File: config.mk
export PLATFORM = asap7
export DESIGN_NAME = axis_rate_monitor
export DESIGN_NICKNAME = d
export VERILOG_FILES = /design/src/rtl/axis_rate_monitor.sv
export SDC_FILE = /design/constraint.sdc
export NUM_CORES = 1
export LEC_CHECK = 0
export ABC_AREA = 1
export BUFFER_PORTS_ARGS = -buffer_cell BUFx4_ASAP7_75t_R
export CAP_MARGIN = 20
export CORE_AREA = 1 1 32.9 33.1
export CORNER = BC
export DETAILED_ROUTE_END_ITERATION = 6
export DIE_AREA = 0 0 33.9 34.1
export GPL_TIMING_DRIVEN = 0
export PLACE_DENSITY = 0.79
export SLEW_MARGIN = 20
export SYNTH_ARGS = -nofsm -noshare
export SYNTH_HDL_FRONTEND = slang
export SYNTH_SLANG_ARGS = --single-unit
File: constraint.sdc
# times in ps, capacitances in fF
create_clock -name s_aclk -period 470 [get_ports s_aclk]
set_input_delay 23.5 -clock s_aclk [delete_from_list [all_inputs] [get_ports s_aclk]]
set_output_delay 23.5 -clock s_aclk [all_outputs]
set_load 3 [all_outputs]
File: src/rtl/axis_rate_monitor.sv
// Passive AXI-Stream rate monitor: accumulates bytes, beats, packets and cycles of a tapped
// stream, either cumulatively or in fixed-length windows that are captured into snapshots.
// Handshake: a beat is mon_tvalid & mon_tready in one cycle; the monitor observes only.
module axis_rate_monitor #(
  parameter int DATA_WIDTH = 64,
  parameter int KEEP_WIDTH = DATA_WIDTH / 8,
  parameter int CNT_WIDTH  = 64,
  parameter int WIN_WIDTH  = 32
) (
  input  logic                  s_aclk,
  input  logic                  s_aresetn,
  input  logic                  mon_tvalid,
  input  logic                  mon_tready,
  input  logic [KEEP_WIDTH-1:0] mon_tkeep,
  input  logic                  mon_tlast,
  input  logic                  cfg_mode,
  input  logic [WIN_WIDTH-1:0]  cfg_window,
  input  logic                  ctl_clear,
  input  logic                  ctl_freeze,
  output logic                  running,
  output logic [CNT_WIDTH-1:0]  byte_count,
  output logic [CNT_WIDTH-1:0]  beat_count,
  output logic [CNT_WIDTH-1:0]  pkt_count,
  output logic [CNT_WIDTH-1:0]  cycle_count,
  output logic [CNT_WIDTH-1:0]  keep_err_count,
  output logic                  snap_valid,
  output logic [CNT_WIDTH-1:0]  snap_bytes,
  output logic [CNT_WIDTH-1:0]  snap_pkts,
  output logic [CNT_WIDTH-1:0]  snap_cycles
);

  // Keep lanes beyond the data bus cannot carry bytes.
  localparam int BYTE_LANES = (KEEP_WIDTH < DATA_WIDTH / 8) ? KEEP_WIDTH : DATA_WIDTH / 8;
  localparam int PW         = $clog2(BYTE_LANES + 1);
  localparam int WIDE       = CNT_WIDTH + WIN_WIDTH;

  typedef enum logic [1:0] {
    ST_IDLE   = 2'd0,
    ST_RUN    = 2'd1,
    ST_FROZEN = 2'd2
  } state_t;

  state_t                 state_q, state_d;
  logic                   mode_q;
  logic [WIN_WIDTH-1:0]   win_len_q;
  logic [WIN_WIDTH-1:0]   win_cnt_q;

  logic                   beat;
  logic                   keep_bad;
  logic [PW-1:0]          beat_bytes;
  logic                   is_idle;
  logic                   count_en;
  logic                   mode_eff;
  logic [WIN_WIDTH-1:0]   cfg_len;
  logic [WIN_WIDTH-1:0]   win_len_eff;
  logic [WIN_WIDTH-1:0]   win_pos;
  logic                   win_close;
  logic [WIDE-1:0]        win_len_wide;
  logic [CNT_WIDTH-1:0]   win_len_cnt;
  logic [CNT_WIDTH-1:0]   byte_nxt, beat_nxt, pkt_nxt, cycle_nxt, err_nxt;

  function automatic logic [CNT_WIDTH-1:0] sat_add(input logic [CNT_WIDTH-1:0] a,
                                                   input logic [CNT_WIDTH-1:0] b);
    logic [CNT_WIDTH:0] s;
    s = {1'b0, a} + {1'b0, b};
    return s[CNT_WIDTH] ? {CNT_WIDTH{1'b1}} : s[CNT_WIDTH-1:0];
  endfunction

  assign beat = mon_tvalid & mon_tready;
  // A contiguous keep (2^n-1) has no bit in common with itself plus one.
  assign keep_bad = beat & (|(mon_tkeep & (mon_tkeep + KEEP_WIDTH'(1))));

  always_comb begin
    beat_bytes = '0;
    for (int i = 0; i < BYTE_LANES; i++) begin
      beat_bytes = beat_bytes + PW'(mon_tkeep[i]);
    end
  end

  // The IDLE cycle that starts a run is window position 0 and uses the live config.
  assign is_idle     = (state_q == ST_IDLE);
  assign count_en    = !ctl_freeze && (!is_idle || beat);
  assign mode_eff    = is_idle ? cfg_mode : mode_q;
  assign cfg_len     = (cfg_window == '0) ? WIN_WIDTH'(1) : cfg_window;
  assign win_len_eff = is_idle ? cfg_len : win_len_q;
  assign win_pos     = is_idle ? '0 : win_cnt_q;
  assign win_close   = count_en && mode_eff && (win_pos == win_len_eff - WIN_WIDTH'(1));

  assign win_len_wide = {{CNT_WIDTH{1'b0}}, win_len_eff};
  assign win_len_cnt  = (win_len_wide > WIDE'({CNT_WIDTH{1'b1}})) ? {CNT_WIDTH{1'b1}}
                                                                   : win_len_wide[CNT_WIDTH-1:0];

  assign byte_nxt  = sat_add(byte_count, beat ? CNT_WIDTH'(beat_bytes) : '0);
  assign beat_nxt  = sat_add(beat_count, CNT_WIDTH'(beat));
  assign pkt_nxt   = sat_add(pkt_count, CNT_WIDTH'(beat & mon_tlast));
  assign cycle_nxt = sat_add(cycle_count, CNT_WIDTH'(1));
  assign err_nxt   = sat_add(keep_err_count, CNT_WIDTH'(keep_bad));

  always_ff @(posedge s_aclk or negedge s_aresetn) begin
    if (!s_aresetn) state_q <= ST_IDLE;
    else            state_q <= state_d;
  end

  always_comb begin
    state_d = state_q;
    if (ctl_clear) begin
      state_d = ST_IDLE;
    end else begin
      case (state_q)
        ST_IDLE:   if (beat && !ctl_freeze) state_d = ST_RUN;
        ST_RUN:    if (ctl_freeze)          state_d = ST_FROZEN;
        ST_FROZEN: if (!ctl_freeze)         state_d = ST_RUN;
        default:                            state_d = ST_IDLE;
      endcase
    end
  end

  always_comb begin
    running = (state_q == ST_RUN);
  end

  always_ff @(posedge s_aclk or negedge s_aresetn) begin
    if (!s_aresetn) begin
      byte_count     <= '0;
      beat_count     <= '0;
      pkt_count      <= '0;
      cycle_count    <= '0;
      keep_err_count <= '0;
      snap_valid     <= 1'b0;
      snap_bytes     <= '0;
      snap_pkts      <= '0;
      snap_cycles    <= '0;
      mode_q         <= 1'b0;
      win_len_q      <= '0;
      win_cnt_q      <= '0;
    end else if (ctl_clear) begin
      byte_count     <= '0;
      beat_count     <= '0;
      pkt_count      <= '0;
      cycle_count    <= '0;
      keep_err_count <= '0;
      snap_valid     <= 1'b0;
      snap_bytes     <= '0;
      snap_pkts      <= '0;
      snap_cycles    <= '0;
      mode_q         <= 1'b0;
      win_len_q      <= '0;
      win_cnt_q      <= '0;
    end else begin
      snap_valid <= 1'b0;
      if (count_en) begin
        keep_err_count <= err_nxt;
        if (is_idle) begin
          mode_q    <= cfg_mode;
          win_len_q <= cfg_len;
        end
        if (win_close) begin
          snap_valid  <= 1'b1;
          snap_bytes  <= byte_nxt;
          snap_pkts   <= pkt_nxt;
          snap_cycles <= win_len_cnt;
          byte_count  <= '0;
          beat_count  <= '0;
          pkt_count   <= '0;
          cycle_count <= '0;
          win_cnt_q   <= '0;
          win_len_q   <= cfg_len;
        end else begin
          byte_count  <= byte_nxt;
          beat_count  <= beat_nxt;
          pkt_count   <= pkt_nxt;
          cycle_count <= cycle_nxt;
          if (mode_eff) win_cnt_q <= win_pos + WIN_WIDTH'(1);
        end
      end
    end
  end

endmodule
# Word-level counts from Yosys, hierarchy flattened
# Index checks and enable logic that the tools add are counted.
[classes]
order_cmp = 1
muxes = 51
n_eq_ne = 6
reduce_logical = 16
n_bitwise = 4
n_addsub = 15
[ops]
columns = ["cell", "n"]
rows = [
  ["$mux W64", 29],
  ["$mux W32", 10],
  ["$add A64 B1 Y65", 3],
  ["$add A64 B1 Y65 const B", 1],
  ["$add A64 B4 Y65", 1],
  ["$gt A32 B64 Y1 const B", 1],
  ["$add A32 B1 Y32 const B", 1],
  ["$eq A32 B32 Y1", 1],
  ["$logic_not A32 Y1", 1],
  ["$sub A32 B1 Y32 const B", 1],
  ["$add A4 B1 Y4", 4],
  ["$add A8 B1 Y8 const B", 1],
  ["$and A8 B8 Y8", 1],
  ["$mux W2", 4],
  ["$reduce_or A8 Y1", 1],
  ["$mux W1", 6],
  ["$ne A3 B3 Y1 const B", 2],
  ["$pmux W2 S3", 1],
  ["$add A3 B1 Y4", 1],
  ["$logic_and A1 B1 Y1", 4],
  ["$mux W4", 1],
  ["$reduce_and A2 Y1", 2],
  ["$reduce_bool A2 Y1", 2],
  ["$add A2 B1 Y3", 1],
  ["10 further kinds", 13],
]
[totals]
regBits = 580
wordCells = 106
output_inout_bits = 514
inputBits = 48

# Longest topological paths before layout
# Gate-level depths: netlist of run 1.
[depth]
ltp_word = 13
ltp_mapped = 25
ltp_nobuf = 21

# Worst setup path before layout of run 1
# OpenSTA, ideal clock, no wires.
[synth_path]
kind = "in2reg"
from = "input port mon_tkeep[1]"
to = "register byte_count[1]"
arrival_time_ps = 464.6
t_required_ps = 454.2
path_stages = 18
setup_slack_ps = -10.4
n_path_buf = 1
setup_ps = 15.8
path_cell_list = "FAx1 > FAx1 > FAx1 > NOR2x1 > INVx1 > OR4x1 > AO21x1 > NAND2x1 > NOR2x1 > INVx1 > NAND3x1 > AOI21x1 > NAND3x1 > NOR3x1 > INVx1 > BUFx2 > AND2x2 > OAI22x1"
[synth_between]
elab_chain_len = 13
[synth_lines]
columns = ["element", "line", "text"]
rows = [
  ["from (decl)", "14", "input logic [KEEP_WIDTH-1:0] mon_tkeep,"],
  ["$add A1 B1 Y2", "76", "beat_bytes = beat_bytes + PW'(mon_tkeep[i]);"],
  ["$add A2 B1 Y3", "76", ""],
  ["$add A3 B1 Y4", "76", ""],
  ["$add A4 B1 Y4 (4 in series)", "76", ""],
  ["$mux W4", "93", "assign byte_nxt = sat_add(byte_count, beat ? CNT_WIDTH'(beat_bytes) : '0);"],
  ["$add A64 B4 Y65", "65", "s = {1'b0, a} + {1'b0, b};"],
  ["$mux W64", "66", "return s[CNT_WIDTH] ? {CNT_WIDTH{1'b1}} : s[CNT_WIDTH-1:0];"],
  ["$mux W64", "157", "if (win_close) begin"],
  ["$mux W64", "151", "if (count_en) begin"],
  ["$mux W64", "136", "end else if (ctl_clear) begin"],
  ["to (signal assigned)", "169", "byte_count <= byte_nxt;"],
  ["to (decl)", "21", "output logic [CNT_WIDTH-1:0] byte_count,"],
]
# No other way between the ends. The select of a mux whose other input is x is not followed.
# A chain may end at the register's enable or synchronous reset.

# Worst setup path after layout of run 1
[layout_path]
from = "register state_q[1]"
to = "register win_len_q[12]"
[layout_between]
elab_chain_len = 9
word_cells_on_any_way = 15
classes_between = "add/sub (1); eq/ne (1); mux (6); reduce/logical (7)"
[layout_lines]
columns = ["element", "line", "text"]
rows = [
  ["from (decl)", "43", "state_t state_q, state_d;"],
  ["from (signal assigned)", "101", "else state_q <= state_d;"],
  ["$logic_not A2 Y1 (*)", "81", "assign is_idle = (state_q == ST_IDLE);"],
  ["branches (longest 8 deep; another with $sub A32 B1 Y32)", "n/a", ""],
  ["to (signal assigned)", "155", "win_len_q <= cfg_len;"],
  ["to (signal assigned)", "167", "win_len_q <= cfg_len;"],
  ["to (decl)", "45", "logic [WIN_WIDTH-1:0] win_len_q;"],
]
# Mark *: on every way between the ends. The select of a mux whose other input is x is not followed.

==> results.txt, run 1 <==
The run finished with clean final reports. The internal power is 2030 uW. The pin count of the biggest net entering global routing is 91. The number of global-route vias before repair was 39100. The via density per instance is 7.88. Once detailed placement completed, the half-perimeter wirelength came to 12.7 mm. The total routed wire length on the M2 layer came out at 5.26 mm. The worst pin sits at a relative slew slack of 0.167. The endpoint class of the critical path is a flop. The cell family contributing the most delay on the critical path is buffers and inverters.

The total die area came out at 1160 um^2. The routed design could run at a clock period as short as 464 ps. TritonCTS built the clock tree.

The number of failing hold endpoints at the final stage is 0. The synthesized area per cell is 0.135 um^2. The count of nets after finishing is 5440. The floorplan step set the die height to 34.1 um. In this run the power spent charging and discharging nets is 1230 uW.

0 antenna diodes ended up in the layout. The count of buffers added on input and output ports is 529. The cell count after synthesis came out at 4039. The core region is 1020 um^2. Clock-pin slew was measured on the worst setup and hold paths at 15 ps. Setup repair after global routing could not meet its margin everywhere. The placer's final routability congestion estimate came out at 0.619. Of the total power, the clock network draws 0.433. The longest individual stage delay on the worst path came out at 43 ps.

The layout has 5354 filler cells. For this configuration, the core starts out at a cell density of 0.536. The required arrival time at the worst endpoint is 536 ps. The layout overhead on the synthesized area came out at 22.2%. The element type at the critical path start is a flop. The number of core rows is 118. The final-report max-slew violation count is 0. The tree built by TritonCTS fans out to 548 sinks.

The detailed router finished its first iteration with 1122 violations. The maximum net fanout on the critical path came out at 10. After detailed routing, the M3 layer carries 7.86 mm of wire. The top routing layer in use is M6. The count of nets left with antenna violations once routing finished came out at 0. The number of synthesized register bits is 548.

The number of setup violations in the final report came out at 0. The share of total power consumed by net switching came out at 0.377. The total standard cell area after synthesis is 544 um^2. The worst setup path is of the flop to flop kind.

The total overflow left after global routing is 0. The maximum frequency from static timing analysis is 2.15 GHz. Counting stages on the worst path, the most repeated cell is NAND2x1_ASAP7_75t_R.

In this run the number of H-tree levels came out at 1. The largest buffer count on any clock path came out at 3. The fraction of the yosys area taken by sequential cells is 0.382. The wire length on M4 came out at 2.46 mm.

The via count of the routed design is 45000. Data on the critical path arrives at its endpoint at 531 ps. The signal on the critical path passes through BUFx6f > AND2x4 > BUFx12f > BUFx12f > AOI21x1 > NAND2x1 > INVx2 > AND3x1 > INVx2 > NOR2x2 > INVx1 > NOR2x1 > XOR2x2 > NOR3x1 > NAND2x1 > INVx1 > NAND2x1 > OA21x2 > BUFx6f > BUFx4f > AOI21x1 > OAI21x1. The register share of total power came out at 0.301. The critical path contains buffers and inverters numbering 9 combined. The die span in x came out at 33.9 um.

On the critical path, the stage with the largest delay is an instance of DFFASRHQNx1_ASAP7_75t_R. The first-pass GRT wire length came out at 23.3 mm. The library cell used as clock root buffer is BUFx8_ASAP7_75t_R.

The total global routing track utilization is 0.161. The smallest hold slack came out at 5.26 ps. The most used flip-flop cell after synthesis is DFFASRHQNx1_ASAP7_75t_R. The power share of the combinational group came out at 0.266. The setup clock skew after layout is 10.8 ps.

The max capacitance violation total is 0. The number of buffers created by CTS came out at 31. 562 I/O pins were placed. For the final routed database, the setup TNS stands at 0 ps. The number of detailed-routing iterations run before antenna repair is 5. The detailed-route DRC error count came out at 0.

The share of cells above drive strength 1 came out at 0.293. After detailed routing, the average wire length per cell comes to 2.84 um. The netlist uses 47 different library cells. At the pin with the least slew margin, the transition time is 267 ps. The source-to-sink clock delay at the later pin of the worst-skew pair came out at 85 ps. The share of async-settable or async-resettable flops after synthesis is 1.00. The class of the tightest hold or removal check is primary input to flop. The worst voltage drop across the vdd grid is 4.00 mV. Summed over all cells, the static leakage comes to 0.369 uW. The count of warnings emitted by yosys came out at 1. After detailed routing, the total wire length is 16.2 mm.

The power per cell area is 4910 nW/um^2. Dividing the final minimum period by the clock period gives 0.988.
cells in the final DEF (no fill, tap or decap), types with 8 or more instances in the layout:
cell,netlist,routed
AND2x2_ASAP7_75t_R,194,194
AND3x1_ASAP7_75t_R,279,278
AND4x1_ASAP7_75t_R,100,100
AND5x1_ASAP7_75t_R,61,61
AO21x1_ASAP7_75t_R,169,165
AO22x1_ASAP7_75t_R,132,132
AOI21x1_ASAP7_75t_R,115,115
BUFx12f_ASAP7_75t_R,14,15
BUFx16f_ASAP7_75t_R,0,39
BUFx2_ASAP7_75t_R,137,298
BUFx3_ASAP7_75t_R,16,50
BUFx4_ASAP7_75t_R,0,528
BUFx4f_ASAP7_75t_R,18,18
BUFx6f_ASAP7_75t_R,15,20
BUFx8_ASAP7_75t_R,0,9
DFFASRHQNx1_ASAP7_75t_R,548,548
INVx1_ASAP7_75t_R,654,651
INVx2_ASAP7_75t_R,6,8
NAND2x1_ASAP7_75t_R,253,253
NAND3x1_ASAP7_75t_R,40,39
NOR2x1_ASAP7_75t_R,405,404
NOR3x1_ASAP7_75t_R,13,12
OA21x2_ASAP7_75t_R,120,120
OAI21x1_ASAP7_75t_R,147,147
OAI22x1_ASAP7_75t_R,297,297
OR2x2_ASAP7_75t_R,30,30
OR4x1_ASAP7_75t_R,20,20
OR5x1_ASAP7_75t_R,9,9
TIEHIx1_ASAP7_75t_R,1,548
TIELOx1_ASAP7_75t_R,1,32
XNOR2x2_ASAP7_75t_R,23,23
XOR2x2_ASAP7_75t_R,181,181
through the flow:
stage | instance area [um^2] | std cells | setup slack, ps | total power [uW] | util
floorplan | 569 | 4617 | 4.03 | 1630 | -
finish | 665 | 5709 | 5.85 | 3260 | 0.655
global route | 665 | 5709 | -3.02 | 3350 | 0.655
detailed placement | 634 | 5448 | -114 | 1790 | 0.625
global placement | 632 | 5442 | -112 | 1780 | 0.623
CTS | 660 | 5670 | 0.894 | 3220 | 0.650
flip-flops by register name, summed over array words and instances, names as in the netlist:
name            count
state_q             2
snap_valid          1
cycle_count        64
mode_q              1
byte_count         64
keep_err_count     64
snap_cycles        32
beat_count         64
win_len_q          32
pkt_count          64
snap_bytes         64
win_cnt_q          32
snap_pkts          64
power groups by stage:
stage / Sequential (uW) / Clock (uW) / Combinational (uW)
2_1_floorplan: 1010 / 0 / 624
3_3_place_gp: 1010 / 0 / 767
3_5_place_dp: 1010 / 0 / 780
4_1_cts: 985 / 1420 / 817
5_1_grt: 984 / 1470 / 896
6_report: 984 / 1410 / 868
metal layers:
metal | GRT usage | vias up
M7 | 0 | -
M6 | 0 | 0
M5 | 0.0354 | 10
M4 | 0.0588 | 495
M3 | 0.328 | 3921
M2 | 0.369 | 25000
M1 | - | 15600
cell usage after synthesis (2+ instances only):
cell | instances | area share
FAx1_ASAP7_75t_R | 4 | 0.0015
XOR2x2_ASAP7_75t_R | 181 | 0.053
NOR3x1_ASAP7_75t_R | 13 | 0.0038
NAND2x1_ASAP7_75t_R | 253 | 0.041
OA211x2_ASAP7_75t_R | 2 | 0.00043
OR4x1_ASAP7_75t_R | 20 | 0.0038
OR5x1_ASAP7_75t_R | 9 | 0.0019
NAND3x2_ASAP7_75t_R | 4 | 0.0021
AND2x2_ASAP7_75t_R | 194 | 0.031
AOI22x1_ASAP7_75t_R | 2 | 0.00054
OAI21x1_ASAP7_75t_R | 147 | 0.032
OAI22x1_ASAP7_75t_R | 297 | 0.080
BUFx6f_ASAP7_75t_R | 15 | 0.0040
AO221x1_ASAP7_75t_R | 2 | 0.00054
DFFASRHQNx1_ASAP7_75t_R | 548 | 0.38
AOI211x1_ASAP7_75t_R | 2 | 0.00064
BUFx4f_ASAP7_75t_R | 18 | 0.0039
OR2x2_ASAP7_75t_R | 30 | 0.0048
AOI21x1_ASAP7_75t_R | 115 | 0.025
AND3x1_ASAP7_75t_R | 279 | 0.045
OR3x1_ASAP7_75t_R | 6 | 0.00096
AND4x1_ASAP7_75t_R | 100 | 0.019
NOR2x1_ASAP7_75t_R | 405 | 0.065
INVx1_ASAP7_75t_R | 654 | 0.053
XNOR2x2_ASAP7_75t_R | 23 | 0.0068
INVx2_ASAP7_75t_R | 6 | 0.00064
BUFx12f_ASAP7_75t_R | 14 | 0.0068
BUFx3_ASAP7_75t_R | 16 | 0.0026
NOR2x2_ASAP7_75t_R | 4 | 0.0011
AO21x1_ASAP7_75t_R | 169 | 0.027
AO22x1_ASAP7_75t_R | 132 | 0.032
BUFx2_ASAP7_75t_R | 137 | 0.018
AND5x1_ASAP7_75t_R | 61 | 0.013
OA21x2_ASAP7_75t_R | 120 | 0.023
NAND3x1_ASAP7_75t_R | 40 | 0.012
NAND2x2_ASAP7_75t_R | 6 | 0.0016
area by class of cell:
cell class | instances | area [um^2] | share of cell area
multi-input cells | 2627 | 288 | 0.433
flip-flops and latches | 548 | 208 | 0.312
repair buffers | 738 | 72.8 | 0.110
inverters | 662 | 29.2 | 0.0439
tie cells | 580 | 25.4 | 0.0382
plain buffers | 200 | 19.7 | 0.0296
clock buffers | 45 | 11.9 | 0.0180
well taps | 296 | 8.63 | 0.0130
clock inverters | 13 | 1.49 | 0.00224
path summary, 6_finish.rpt:
| kind | from | to | slack [ps] | depth (start not counted) |
|---|---|---|---|---|
| setup / recovery | state_q[1] | win_len_q[12] | 6 | 22 |
| hold / removal | mon_tlast | snap_pkts[0] | 5 | 5 |
| setup reg to reg | state_q[1] | win_len_q[12] | 6 | 22 |
| hold reg to reg | snap_pkts[63] | snap_pkts[63] | 39 | 1 |
| max in group asynchronous | s_aresetn | pkt_count[29] | 172 | 13 |
| min in group asynchronous | s_aresetn | keep_err_count[43] | 8 | 7 |
logic make-up (layout without fill, tap and decap cells):
logic type	Yosys count	in the layout	synth area share
and+or+nand+nor	1426	1426	0.246
DFF	548	548	0.382
AOI/OAI and AO/OA	991	991	0.220
buffers and inverters	862	1658	0.0891
other	2	580	0.000161
adders and majority gates	5	5	0.00174
xor gates and xnor gates	205	205	0.0605
worst reg2reg max path, stage by stage, from the launching register on:
cell                     delay, ps
DFFASRHQNx1_ASAP7_75t_R         43
BUFx6f_ASAP7_75t_R              18
AND2x4_ASAP7_75t_R              21
BUFx12f_ASAP7_75t_R             15
BUFx12f_ASAP7_75t_R             20
AOI21x1_ASAP7_75t_R             25
NAND2x1_ASAP7_75t_R             23
INVx2_ASAP7_75t_R               17
AND3x1_ASAP7_75t_R              27
INVx2_ASAP7_75t_R               11
NOR2x2_ASAP7_75t_R              16
INVx1_ASAP7_75t_R               12
NOR2x1_ASAP7_75t_R               9
XOR2x2_ASAP7_75t_R              27
NOR3x1_ASAP7_75t_R              13
NAND2x1_ASAP7_75t_R             14
INVx1_ASAP7_75t_R                9
NAND2x1_ASAP7_75t_R             12
OA21x2_ASAP7_75t_R              24
BUFx6f_ASAP7_75t_R              20
BUFx4f_ASAP7_75t_R              30
AOI21x1_ASAP7_75t_R             34
OAI21x1_ASAP7_75t_R              8
what timing repair did:
action	CTS	global route
hold buffers	157	3
gates resized for setup	2	18
cloned	0	0
endpoints found under the hold margin	219	12
setup buffers	7	31
pin swaps	5	14
setup endpoints to repair	154	322
(Power assumes the default switching activity.)
==> inputs of run 2 (changes only) <==
CELL_PAD_IN_SITES_DETAIL_PLACEMENT = 0   (was default)
CELL_PAD_IN_SITES_GLOBAL_PLACEMENT = 2   (was default)
CORE_AREA = 1 1 40.6 40.8   (was 1 1 32.9 33.1)
DIE_AREA = 0 0 41.6 41.8   (was 0 0 33.9 34.1)
PLACE_DENSITY = 0.78   (was 0.79)
==> run 2 against run 1 <==
Net effect:
- worst hold slack improved by 2.7 ps
- via count increased by 0.49%
- setup slack improved by 0.72 ps
- register-to-register slack about the same
- non-clock buffer count increased by 1
- cell area increased by 0.77%
- clock skew decreased by 1.5 ps
- critical path type unchanged
- critical endpoint is now snap_bytes[34]
- largest cell class unchanged
- largest power group unchanged
==> results.txt, run 2 (synthesized netlist as in run 1, its figures left out) <==
The layout overhead on the synthesized area is 23.2%. The number of clock sinks is 548 (unchanged). The area of placed instances came to 636 um^2 (+0.30%).

By startpoint and endpoint, the worst setup path is classified as flop to flop. The source-to-sink clock delay at the later pin of the worst-skew pair is 77 ps (-8 ps). The clock edge transition at the registers on the reported setup and hold paths is 21 ps (+6 ps). The height of the die came to 41.8 um (+23%). The number of instances in the placed design came out at 5519 (+1.3%). The die span in x is 41.6 um (+23%). The violation count after the first detailed-route iteration was 906 (-19%). The final-report max-slew violation count was 0 (unchanged). The required arrival time at the worst endpoint is 537 ps (about the same). The power share of the combinational group came out at 0.265 (about the same).

The largest buffer count on any clock path came to 3 (unchanged). The share of total power consumed by net switching came out at 0.376 (-0.00150). The worst voltage drop across the vdd grid came out at 2.96 mV (-26%). The effective utilization at floorplan is 0.347 (-0.189).

The total number of H-tree levels is 2 (+1). The worst setup path is captured at a flop. The number of core rows was 147 (+25%). The total global routing track utilization is 0.124 (-0.0379). The maximum frequency from static timing analysis came out at 2.16 GHz (+0.15%). The net switching component of the power is 1270 uW (+2.9%). The library cell used as clock root buffer is BUFx8_ASAP7_75t_R.

The leakage power came to 0.374 uW (+1.5%). The worst-margin pin slew is 311 ps (+44.6 ps). The power per cell area came out at 5030 nW/um^2 (+2.5%). The run finished with clean final reports. The count of buffers from port buffering is 529 (unchanged). The placed wire-length estimate came out at 14.6 mm (+15%). The library cell used most frequently in the layout, excluding fill and tap cells, is INVx1_ASAP7_75t_R. The internal power is 2110 uW (+3.5%). The total die area is 1740 um^2 (+50%).

The footprint of the multi-input gates is 289 um^2 (+0.16%). The sum of routed wire length over all layers came to 18.7 mm (+15%). The placer's final routability congestion estimate is 0.608 (-1.7%). The number of buffers created by CTS is 35 (+13%). The remaining number of nets flagged by the antenna check after routing is 0 (unchanged). The total I/O pin count came out at 562 (unchanged). The final design instance area without fill came out at 670 um^2 (+0.77%). Leaving out fill and tap cells, the most frequent cells in the layout are 648 x INVx1_ASAP7_75t_R, 548 x DFFASRHQNx1_ASAP7_75t_R, 548 x TIEHIx1_ASAP7_75t_R, 530 x BUFx4_ASAP7_75t_R, 399 x NOR2x1_ASAP7_75t_R.

The data arrival time of the worst path was 530 ps (about the same). The final critical delay including setup and external delays is 463 ps (-0.716 ps). The class of the tightest hold or removal check is primary input to flop. The number of setup violations in the final report came to 0 (unchanged).

The max capacitance violation total is 0 (unchanged). The worst setup path is launched from a flop. The number of antenna cells inserted is 0 (unchanged).

The detailed-route DRC error count is 0 (unchanged). The number of detailed-routing iterations run before antenna repair came out at 5 (unchanged). The share of power burned in the clock network is 0.443 (+0.010).

The internal reg-to-reg setup slack is 7 ps (about the same). The total global routing overflow is 0 (unchanged). The number of global-route vias before repair was 38200 (-2.5%). The maximum net fanout on the critical path came out at 10 (unchanged).

The placeable core area came out at 1570 um^2 (+55%). The setup clock skew after layout came to 9.23 ps (-1.53 ps). The normalized max-slew margin came to 0.0277 (-0.139).

The via count of the routed design is 45200 (+0.49%). The worst hold path stage count is 5 (unchanged). The via density per instance is 7.82 (-0.85%). Setup repair after global routing could not meet its margin everywhere.

The count of nets after finishing is 5445 (+0.092%). The share of cells above drive strength 1 was 0.296 (+0.00305). The first-pass GRT wire length was 25.9 mm (+11%). The average wire per standard cell came out at 3.22 um (+13%). The total of fill cells in the finished design is 8393 (+57%). The number of failing hold endpoints at the final stage is 0 (unchanged).

The pin count of the biggest net entering global routing is 120 (+32%). TritonCTS built the clock tree. The register share of total power came out at 0.292 (-0.009). The depth of the most critical reg-to-reg path came to 23 (+4.5%). The portion of the clock cycle consumed by the worst path in the final layout was 0.986 (-0.00152). The combined flip-flop and latch cell area was 208 um^2 (unchanged). The non-filler instance count after layout came out at 5786 (+1.3%).
==> run 2: changes by cell type in the layout (fill, tap and decap cells not counted), moves of 3 or more <==
cell	delta
BUFx12f_ASAP7_75t_R	+3
BUFx2_ASAP7_75t_R	-26
NOR2x2_ASAP7_75t_R	+5
BUFx6f_ASAP7_75t_R	+15
INVx1_ASAP7_75t_R	-3
INVx4_ASAP7_75t_R	-4
NOR2x1_ASAP7_75t_R	-5
BUFx3_ASAP7_75t_R	+13
INVx3_ASAP7_75t_R	+3
==> run 2: critical path, cell delays in order, from the launching register on <==
cell	delay [ps]
DFFASRHQNx1_ASAP7_75t_R	43
BUFx6f_ASAP7_75t_R	18
AND2x4_ASAP7_75t_R	19
BUFx12f_ASAP7_75t_R	16
BUFx12f_ASAP7_75t_R	17
NOR2x1_ASAP7_75t_R	10
AOI21x1_ASAP7_75t_R	22
NAND3x2_ASAP7_75t_R	24
INVx2_ASAP7_75t_R	11
NAND3x2_ASAP7_75t_R	22
NOR2x2_ASAP7_75t_R	19
NAND2x1_ASAP7_75t_R	17
XNOR2x2_ASAP7_75t_R	29
NAND2x1_ASAP7_75t_R	9
NOR2x1_ASAP7_75t_R	11
NAND3x1_ASAP7_75t_R	16
NOR2x1_ASAP7_75t_R	16
BUFx6f_ASAP7_75t_R	16
NAND3x2_ASAP7_75t_R	10
BUFx6f_ASAP7_75t_R	17
INVx2_ASAP7_75t_R	7
BUFx6f_ASAP7_75t_R	16
BUFx6f_ASAP7_75t_R	19
AO22x1_ASAP7_75t_R	23
==> run 2: final timing paths <==
path / from / end
worst max-delay path: state_q[0] / snap_bytes[34]
worst min-delay path: mon_tlast / pkt_count[0]
worst max register to register: state_q[0] / snap_bytes[34]
worst min register to register: keep_err_count[49] / keep_err_count[49]
max in group asynchronous: s_aresetn / beat_count[26]
min in group asynchronous: s_aresetn / snap_cycles[17]
==> run 2: final cells by class <==
type | instances | area share
Inverter | 662 | 0.0436
Tie cell | 580 | 0.0379
Sequential cell | 548 | 0.310
Tap cell | 368 | 0.0160
Clock inverter | 9 | 0.00124
Buffer | 200 | 0.0307
Multi-Input combinational cell | 2627 | 0.431
Timing Repair Buffer | 739 | 0.110
Clock buffer | 53 | 0.0200
==> run 2: repair_timing <==
| item | 4_1_cts | 5_1_grt |
|---|---|---|
| hold buffers | 133 | 0 |
| setup buffers | 7 | 57 |
| hold endpoints to repair | 160 | 0 |
| cloned | 0 | 4 |
| setup endpoints to repair | 274 | 423 |
| resized for setup | 4 | 63 |
| pin swaps | 7 | 16 |
==> run 2: metal layers <==
layer	up-vias	wire, um	global-route usage
M1	15600	-	-
M2	26100	7370	0.304
M3	3050	8760	0.242
M4	417	1990	0.0370
M5	2	543	0.0233
M6	0	0	0
M7	-	0	0
==> run 2: per-stage QoR <==
step	setup slack (ps)	setup TNS, ps	hold slack (ps)	util	total power, uW
final	6.56	0	7.97	0.427	3370
after global routing	-7.53	-89.4	2.25	0.427	3480
after CTS	0.0581	0	0.0888	0.421	3330
after detailed placement	-99.0	-9813	35.2	0.405	1810
after global placement	-97.5	-13646	37.8	0.404	1810
after floorplan	4.03	0	6.60	-	1630
==> run 2: power groups by stage <==
stage | combinational, uW | sequential [uW] | clock, uW
3_5_place_dp | 803 | 1010 | 0
5_1_grt | 929 | 985 | 1560
2_1_floorplan | 624 | 1010 | 0
4_1_cts | 837 | 987 | 1510
3_3_place_gp | 796 | 1010 | 0
6_report | 894 | 986 | 1490
